### config.mk
export PLATFORM = asap7
export DESIGN_NAME = fetch_unit
export DESIGN_NICKNAME = d
export VERILOG_FILES = /design/src/rtl/fetch_unit.sv
export SDC_FILE = /design/constraint.sdc
export NUM_CORES = 1
export LEC_CHECK = 0
export ABC_CLOCK_PERIOD_IN_PS = 480
export BUFFER_PORTS_ARGS = -buffer_cell BUFx2_ASAP7_75t_R
export CAP_MARGIN = 20
export CELL_PAD_IN_SITES_DETAIL_PLACEMENT = 0
export CELL_PAD_IN_SITES_GLOBAL_PLACEMENT = 1
export CORE_MARGIN = 3
export CORE_UTILIZATION = 41
export CORNER = WC
export CTS_CLUSTER_SIZE = 24
export DETAILED_ROUTE_END_ITERATION = 8
export PLACE_DENSITY = 0.83
export SYNTH_ARGS = -nofsm -noshare
export SYNTH_HDL_FRONTEND = slang
export SYNTH_SLANG_ARGS = --single-unit
### constraint.sdc
# times in ps, capacitances in fF
create_clock -name clk -period 480 [get_ports clk]
set_input_delay 48 -clock clk [delete_from_list [all_inputs] [get_ports clk]]
set_output_delay 48 -clock clk [all_outputs]
set_load 3 [all_outputs]
### src/rtl/fetch_unit.sv
// Instruction fetch stage: owns the PC, issues one word read per cycle to the I-cache and queues {pc, instr} pairs for decode.
// Optional performance counters are built when FETCH_PERF_CNT_EN is defined; otherwise perf_* read 0.
module fetch_unit #(
  parameter logic [31:0] RESET_PC    = 32'h0000_0000,
  parameter int unsigned QUEUE_DEPTH = 4
) (
  input  logic        clk,
  input  logic        rst,
  input  logic        redirect_valid,
  input  logic [31:0] redirect_pc,
  output logic        ic_en,
  output logic [31:0] ic_addr,
  input  logic [31:0] ic_rdata,
  input  logic        ic_rvalid,
  output logic        out_valid,
  input  logic        out_ready,
  output logic [31:0] out_pc,
  output logic [31:0] out_instr,
  output logic [31:0] perf_fetched,
  output logic [31:0] perf_dropped
);

  localparam int PW = $clog2(QUEUE_DEPTH);
  localparam int CW = PW + 1;
  localparam int OW = CW + 1;

  typedef struct packed {
    logic [31:0] pc;
    logic [31:0] instr;
  } entry_t;

  entry_t         r_mem [QUEUE_DEPTH];
  logic [31:0]    r_pc;
  logic [31:0]    r_req_pc;
  logic           r_inflight;
  logic [PW-1:0]  r_wptr;
  logic [PW-1:0]  r_rptr;
  logic [CW-1:0]  r_count;

  logic           w_pop;
  logic           w_push;
  logic           w_rsp;
  logic           w_full;
  logic [OW-1:0]  w_occ;
  entry_t         w_head;

  assign out_valid = !rst && (r_count != '0);
  assign w_pop     = out_valid && out_ready;
  assign w_full    = (r_count == CW'(QUEUE_DEPTH));

  // Credits: queued entries plus the request whose data is still coming back.
  assign w_occ   = OW'(r_count) + OW'(r_inflight) - OW'(w_pop);
  assign ic_en   = !rst && !redirect_valid && (w_occ < OW'(QUEUE_DEPTH));
  assign ic_addr = r_pc;

  // A response only counts if we asked for it, so a stale one after reset is ignored.
  assign w_rsp  = ic_rvalid && r_inflight;
  assign w_push = w_rsp && !redirect_valid && (!w_full || w_pop);

  assign w_head    = r_mem[r_rptr];
  assign out_pc    = out_valid ? w_head.pc    : 32'h0000_0000;
  assign out_instr = out_valid ? w_head.instr : 32'h0000_0013;

  // NOTE: sequential state uses non-blocking assignments so every register sees pre-edge values.
  always_ff @(posedge clk) begin
    if (rst) begin
      r_pc       <= RESET_PC;
      r_req_pc   <= '0;
      r_inflight <= 1'b0;
      r_count    <= '0;
      r_wptr     <= '0;
      r_rptr     <= '0;
    end else begin
      r_inflight <= ic_en;
      if (redirect_valid) begin
        r_pc    <= redirect_pc & ~32'h0000_0003;
        r_count <= '0;
        r_wptr  <= '0;
        r_rptr  <= '0;
      end else begin
        if (ic_en) begin
          r_req_pc <= r_pc;
          r_pc     <= r_pc + 32'd4;
        end
        if (w_push) r_wptr <= r_wptr + PW'(1);
        if (w_pop)  r_rptr <= r_rptr + PW'(1);
        r_count <= r_count + CW'(w_push) - CW'(w_pop);
      end
    end
  end

  // NOTE: queue storage is not reset; occupancy and out_valid gate every read of it.
  always_ff @(posedge clk) begin
    if (w_push) r_mem[r_wptr] <= '{pc: r_req_pc, instr: ic_rdata};
  end

`ifdef FETCH_PERF_CNT_EN
  logic [31:0] r_fetched;
  logic [31:0] r_dropped;

  always_ff @(posedge clk) begin
    if (rst) begin
      r_fetched <= '0;
      r_dropped <= '0;
    end else begin
      if (w_pop) r_fetched <= r_fetched + 32'd1;
      if (redirect_valid)
        r_dropped <= r_dropped + 32'(r_count) - 32'(w_pop) + 32'(w_rsp);
    end
  end

  assign perf_fetched = r_fetched;
  assign perf_dropped = r_dropped;
`else
  assign perf_fetched = 32'h0000_0000;
  assign perf_dropped = 32'h0000_0000;
`endif

`ifndef SYNTHESIS
  always @(posedge clk) begin
    if (!rst) begin
      assert (!(w_rsp && !redirect_valid && w_full && !w_pop))
        else $error("fetch_unit: cache response arrived with the instruction queue full");
    end
  end
`endif

endmodule

Word-level counts from Yosys, hierarchy flattened
Memories as Yosys holds them, arrays and structs flattened. A register that Yosys moved wholly into a read port is not among the register bits.
Cells that the tools add are included.
{"block": "classes", "mul": 0, "bitwise_logic": 1, "add_sub_neg": 7, "n_shift": 0, "n_eq_ne": 1, "n_div": 0, "muxes": 8, "reduce_logical": 15, "magnitude_cmp": 1}
{"cell": "2-to-1 mux 32 bit", "count": 4}
{"cell": "adder 32 x 3 -> 32 bit, second input constant", "count": 1}
{"cell": "logical AND 1 bit", "count": 7}
{"cell": "adder 2 x 1 -> 2 bit, second input constant", "count": 2}
{"cell": "adder 3 x 1 -> 4 bit", "count": 1}
{"cell": "less-than comparator 4 x 3 -> 1 bit, second input constant", "count": 1}
{"cell": "2-to-1 mux 2 bit", "count": 2}
{"cell": "subtractor 4 x 1 -> 4 bit", "count": 1}
{"cell": "adder 3 x 1 -> 3 bit", "count": 1}
{"cell": "equality test 3 bit, second input constant", "count": 1}
{"cell": "logical NOT 1 bit", "count": 3}
{"cell": "nonzero test 3 bit", "count": 1}
{"cell": "subtractor 3 x 1 -> 3 bit", "count": 1}
{"cell": "2-to-1 mux 1 bit", "count": 2}
{"cell": "AND reduction 2 bit", "count": 1}
{"cell": "nonzero test 2 bit", "count": 1}
{"cell": "OR reduction 2 bit", "count": 1}
{"cell": "logical OR 1 bit", "count": 1}
{"cell": "inverter 1 bit", "count": 1}
{"block": "totals", "n_memories": 1, "romBits": 0, "latch_bits": 0, "word_cells": 41, "output_inout_bits": 162, "regBits": 72, "mem_bits_rw": 256}
{"name": "r_mem", "words": 4, "width": 64, "read_ports": 1, "rd_clocked_by_memory_dff": 1, "wr": 1, "line": "32", "source": "entry_t r_mem [QUEUE_DEPTH];"}

Depth between registers and ports, before layout
Gate-level depths: netlist (run 1).
{"block": "depth", "depth_word": 8, "ltp_mapped": 9, "mapped_depth_nobuf": 8}

Worst setup path before layout (run 1)
OpenSTA, ideal clock, no wires.
{"block": "synth_path", "kind": "register -> register", "startpoint": "register r_count[1]", "endpoint": "register r_count[2]", "setup_time_ps": 28.1, "t_arrival_ps": 447.5, "path_slack_ps": 4.3, "stages_incl_launch_ff": 9, "n_path_buf": 0, "path_cell_list": "DFFHQNx1 AND3x1 OR3x1 NOR2x1 OAI21x1 FAx1 XNOR2x2 XNOR2x2 AND2x2"}
{"block": "synth_between", "elab_chain_len": 7, "word_cells_on_any_way": 9}
{"element": "start: declaration", "line": "38", "source": "logic [CW-1:0] r_count;"}
{"element": "start signal: assignment", "line": "87", "source": "r_count <= r_count + CW'(w_push) - CW'(w_pop);"}
{"element": "nonzero test 3 bit", "line": "47", "source": "assign out_valid = !rst && (r_count != '0);"}
{"element": "logical AND 1 bit", "line": "47"}
{"element": "logical AND 1 bit", "line": "48", "source": "assign w_pop = out_valid && out_ready;"}
{"element": "logical OR 1 bit", "line": "58", "source": "assign w_push = w_rsp && !redirect_valid && (!w_full || w_pop);"}
{"element": "logical AND 1 bit", "line": "58"}
{"element": "adder 3 x 1 -> 3 bit", "line": "87"}
{"element": "subtractor 3 x 1 -> 3 bit (*)", "line": "87"}
Mark *: on every way between the ends. The rest lies on a longest branch, timed or not.
A chain may end at the register's enable or synchronous reset.

==> results.ini, run 1 <==
[timing]
finalHoldViolCount = 0
fin_worst_skew_ps = 11.9
whs_ps = 8.64
worst_slew_pin_slew_ps = 217
postLayoutSetupSlackWorst_ps = -59.7
post-route-period-util_pct = 112
final-max-slew-violation-count = 0
finalSetupViolations = 148
fmax_mhz = 1850
fin_crit_ps = 540
rsz0062_at_grt = true
max_slew_margin_pct = 32.0

[grt]
grt_pass1_wl_mm = 8.02
track_usage_pct = 7.15
grt_start_max_net_pins = 60
globalRouteOverflowTotal = 0
grt_pass1_vias = 14374

[clock_tree]
cts_sinks = 318
ctsLongestPathBuffers = 3
htree_levels = 1
clk_latency_ps = 126
cts_root_buffer = BUFx8
cts_buffers = 19
cts_tree = built
path_clk_slew_ps = 23

[setup_path]
cp-start-kind = flop
crit_family = buffers and inverters
crit_fanout = 21
cp_cell_sequence = BUFx10, BUFx6f, NAND2x1, OA211x2, OA21x2, BUFx2
critPathMaxStageDelay_ps = 118
cp-end-kind = output pin
crit_buf_inv = 3
cp_slowest_cell = DFFHQNx3
crit_required_ps = 432
cp_data_arrival_time_ps = 492
r2r_slack_ps = -35
critical_path_class = reg -> out

[yosys]
synth_cell_types = 41
syn_area_per_cell_sq_um = 0.124
synth-adder-area-share_pct = 0.0907
synthTopCellsByArea = DFFHQNx1 (41%), NAND2x1 (12%), OA21x2 (10%)
synth.top_cell.area_share_pct = 41.2
ys_seq_area_share_pct = 41.2
synth_compound_area_share_pct = 26.5
syn_inst = 1819
yosys.area.top_type = DFFHQNx1
async_flop_share_pct = 0
synth_comb_area_leader = compound AO/OA/AOI/OAI gates
ys_warn_count = 1
ys_seq_elements = 318
synth_xor_area_share_pct = 0.668
mappedNetlistArea_sq_um = 225
synth_top_flop_cell = DFFHQNx1
synth-simple-area-share_pct = 19.9

[cells_and_area]
fin_cells = 2271
layout-drive-gt1-share_pct = 46.3
final_nets = 2162
insertedDiodeCount = 0
syn_to_final_growth_pct = 20.8
fillCellCount = 2605

[die]
die-width_um = 29.4
core_sq_um = 537
die_h_um = 29.4
initial_core_util_pct = 41.9
rows = 85
ios = 231
fp.dieArea_sq_um = 866

[power]
ir_worst_vdd_mv = 2.20
leakage_nw = 4080
power.density_nw_per_um2 = 5750
fin_total_pwr_mw = 1.56

[status]
violations = negative setup slack
outcome = complete, but fails checks

[place]
gp_congestion = 0.540
hpwlAfterDp_mm = 3.62
place_ws_ps = 7.87
dp_cells = 2064
numPortBuffers = 160

[routing]
vias_per_cell = 7.17
ant_nets = 0
detail_route.wl_per_cell_um = 2.51
vias = 16285
drc = 0
drt-pass1-iter-count = 4
wl_mm = 5.70
drt_iter0_markers = 370

[min_path]
min_path_type = in -> reg

[flow_run]
drv_cap = 0

==> layer usage <==
layer	track usage, %	share of wire [%]	routed length [um]	up-vias
M2	15.8	38	2150	8908
M3	14.2	47	2690	856
M6	0	0	0	0
M1	-	-	-	6377
M7	0	0	0	-
M4	3.30	12	669	144
M5	1.43	3.3	189	0
==> metrics by stage <==
step	utilization, %	area (sq um)	TNS, ps
6_report	50.6	272	-4018
3_5_place_dp	43.9	236	0
5_1_grt	50.6	272	-6471
4_1_cts	48.6	261	-3105
3_3_place_gp	43.9	236	0
2_1_floorplan	-	228	0
==> flip-flops by register name (all words and copies together) (netlist names), named ones only <==
| register | flops |
|---|---|
| r_req_pc | 30 |
| r_wptr | 2 |
| r_count | 3 |
| r_inflight | 1 |
| ic_addr | 30 |
| r_rptr | 2 |
| r_mem | 248 |
==> cell type report <==
class | instances | area, sq um | share of cell area, %
tap | 170 | 4.96 | 1.82
timing repair buffer | 417 | 46.3 | 17.0
clock buffer | 30 | 8.35 | 3.07
sequential | 318 | 92.8 | 34.2
tie | 68 | 2.97 | 1.09
inverter | 200 | 8.92 | 3.28
multi-input combinational | 1068 | 107 | 39.5
==> final timing paths <==
path                                     end            start  cells after the start
worst min-delay path             ic_addr[24]  redirect_pc[24]                      4
worst min register to register  r_mem[0][35]     r_mem[0][35]                      1
worst max register to register  r_mem[1][41]       r_count[1]                      9
worst max-delay path              out_pc[19]             flop                      6
==> layout by cell type (no fill, tap or decap), types with 6 or more instances in the layout <==
master	n
AND2x2	88
BUFx2	265
AO21x1	108
AO32x1	22
OR4x1	8
NAND2x2	17
AOI211x1	8
OA21x2	222
BUFx16f	18
OA211x2	161
NAND2x1	280
AOI21x1	13
AO22x1	6
DFFHQNx1	316
NOR2x1	51
AND3x1	9
OR4x2	7
BUFx6f	80
TIELOx1	68
BUFx12f	43
OR3x1	20
BUFx3	14
BUFx10	8
INVx1	195
==> tightest hold or removal path: stages <==
cell,delay (ps)
BUFx2,23
BUFx2,26
AO22x1,29
AO32x1,28
==> Yosys cell counts (2+ instances only) <==
master and n:
NAND2x1 297, AO31x2 2, OAI21x1 4, BUFx3 5
BUFx6f 3, AND5x1 2, OA211x2 161, AOI211x1 8
XNOR2x2 4, OR3x2 2, BUFx2 223, AOI21x1 13
AND4x1 6, AO22x1 6, OR3x1 20, AND3x1 11
INVx1 199, DFFHQNx1 318, OR4x2 5, OA21x2 222
XNOR2x1 4, OR4x1 10, AO21x1 108, NOR2x1 53
AO221x1 3, NOR3x1 4, AND2x2 89, AO32x1 22
OR2x2 3
==> report_power, final <==
| group | total [mW] | internal, mW | switching, mW | leakage [nW] |
|---|---|---|---|---|
| clock network | 0.500 | 0.289 | 0.211 | 180 |
| logic | 0.289 | 0.174 | 0.111 | 2990 |
| registers | 0.773 | 0.717 | 0.0553 | 912 |
| total | 1.56 | 1.18 | 0.378 | 4080 |
==> logic make-up (layout without fill, tap and decap cells) <==
family	Yosys count	after routing
buf+inv	432	647
other cells	1	68
simple gates	503	503
xor+xnor	9	9
fa+ha+maj	1	1
flops	318	318
compound gates	555	555
==> timing repair <==
| item | CTS | global route |
|---|---|---|
| endpoints found under the hold margin | 157 | 0 |
| resized for setup | 170 | 133 |
| endpoints found under the setup margin | 64 | 156 |
| setup buffers | 12 | 35 |
| hold buffers | 95 | 0 |
| pin swaps | 32 | 51 |
| gates cloned | 16 | 21 |
(Power assumes the default switching activity.)
==> run 2, diff against run 1 <==
--- a/config.mk
+++ b/config.mk
@@ -6,7 +6,7 @@
 export NUM_CORES = 1
 export LEC_CHECK = 0
 export ABC_CLOCK_PERIOD_IN_PS = 480
-export BUFFER_PORTS_ARGS = -buffer_cell BUFx2_ASAP7_75t_R
+export BUFFER_PORTS_ARGS = -buffer_cell BUFx4_ASAP7_75t_R
 export CAP_MARGIN = 20
 export CELL_PAD_IN_SITES_DETAIL_PLACEMENT = 0
 export CELL_PAD_IN_SITES_GLOBAL_PLACEMENT = 1
==> results.ini, run 2 (synthesis gave the netlist of run 1 again) <==
[status]
outcome = complete, but fails checks
violations = negative setup slack

[clock_tree]
clk_latency_ps = 125
cts_root_buffer = BUFx8
cts_buffers = 19
path_clk_slew_ps = 24
ctsLongestPathBuffers = 3
cts_tree = built
cts_sinks = 318
htree_levels = 1

[timing]
worst_slew_pin_slew_ps = 169
finalHoldViolCount = 0
fin_tns_setup_ps = -4309
fmax_mhz = 1880
max_slew_margin_pct = 47.3
final-max-slew-violation-count = 0
post-route-period-util_pct = 111
rsz0062_at_grt = true
fin_crit_ps = 532
whs_ps = 5.88
postLayoutSetupSlackWorst_ps = -52.3
finalSetupViolations = 150
fin_worst_skew_ps = 11.0

[routing]
drc = 0
vias = 16452
wl_m3_mm = 2.70
detail_route.wl_per_cell_um = 2.52
vias_per_cell = 7.21
drt-pass1-iter-count = 4
wl_mm = 5.76
ant_nets = 0
wl_m2_mm = 2.20
wl_m4_um = 684
drt_iter0_markers = 397

[grt]
track_usage_pct = 7.32
grt_pass1_vias = 14578
grt_pass1_wl_mm = 8.22
globalRouteOverflowTotal = 0
grt_start_max_net_pins = 60

[die]
core_sq_um = 537
initial_core_util_pct = 41.9
fp.dieArea_sq_um = 866
rows = 85
die_h_um = 29.4
ios = 231
die-width_um = 29.4

[place]
numPortBuffers = 160
hpwlAfterDp_mm = 3.63
gp_congestion = 0.540
dp_cells = 2070

[cells_and_area]
mostFrequentLayoutCells = DFFHQNx1 (316), NAND2x1 (229), OA21x2 (222), INVx1 (194), OA211x2 (161)
fillCellCount = 2565
final_nets = 2170
layout.cells.most_common = DFFHQNx1
layout-drive-gt1-share_pct = 48.8
largest_reg_flops = 248
seq_area_sq_um = 92.8
fin_cells = 2281
fin_util_pct = 52.4
multi_input_area_sq_um = 110
top_register = r_mem
insertedDiodeCount = 0
syn_to_final_growth_pct = 25.0

[power]
leakage_nw = 4360
ir_worst_vdd_mv = 2.42
fin_total_pwr_mw = 1.58
power.density_nw_per_um2 = 5630

[setup_path]
crit_fanout = 6
crit_family = buffers and inverters
cp-start-kind = flop
cp_data_arrival_time_ps = 484
cp_slowest_cell = DFFHQNx3
path_common_cell = BUFx6f
crit_buf_inv = 4
critical_path_class = reg -> out
cp_cell_sequence = BUFx6f, BUFx12f, BUFx6f, OA211x2, OA21x2, BUFx4
crit_required_ps = 432
critPathMaxStageDelay_ps = 112
cp-end-kind = output pin

[min_path]
min_path_type = in -> reg

[flow_run]
drv_cap = 0

==> run 2: changes by cell type in the layout (fill, tap and decap cells not counted), sizes merged <==
cell / change
BUF: +6
CKINVDC: +1
INV: +3
==> run 2: final cells by class <==
class / instances / area share [%]
Multi-Input combinational cell: 1068 / 39.2
Sequential cell: 318 / 33.0
Timing Repair Buffer: 424 / 18.7
Inverter: 200 / 3.18
Clock buffer: 29 / 2.86
Tap cell: 170 / 1.76
Tie cell: 68 / 1.06
Clock inverter: 3 / 0.176
Timing Repair inverter: 1 / 0.0207
==> run 2: report_power, final <==
group / switching [mW] / internal [mW]
clock: 0.217 / 0.280
sequential: 0.0625 / 0.717
combinational: 0.113 / 0.191
==> run 2: per-layer routing <==
metal | vias to the layer above | part of all wire, % | track usage [%]
M5 | 0 | 3.0 | 1.34
M1 | 6396 | - | -
M2 | 8991 | 38 | 16.5
M6 | 0 | 0 | 0
M7 | - | 0 | 0
M3 | 924 | 47 | 14.5
M4 | 141 | 12 | 3.13
==> run 2: stage by stage <==
step                      setup slack, ps  cell area [sq um]
after detailed placement             7.05                241
after CTS                           -55.7                268
after global placement               11.0                241
after floorplan                      4.34                228
after global routing                -68.1                281
final                               -52.3                281
==> run 2: tightest hold or removal path, stage by stage <==
cell	delay [ps]
BUFx4	33
AND2x2	30
AO221x1	40
==> run 2: path summary, 6_finish.rpt <==
kind | start | end | slack, ps | depth (start not counted)
hold reg to reg | r_mem[0][34] | r_mem[0][34] | 82 | 1
hold / removal | redirect_pc[23] | ic_addr[23] | 6 | 3
setup reg to reg | r_count[0] | r_mem[0][28] | -30 | 10
setup / recovery | flop | out_instr[10] | -52 | 6
==> run 2: what timing repair did <==
item	in CTS	in global routing
hold buffers	92	3
setup endpoints to repair	63	146
gates cloned	27	22
pin swaps	18	55
setup buffers	11	25
endpoints found under the hold margin	155	5
gates resized for setup	222	182
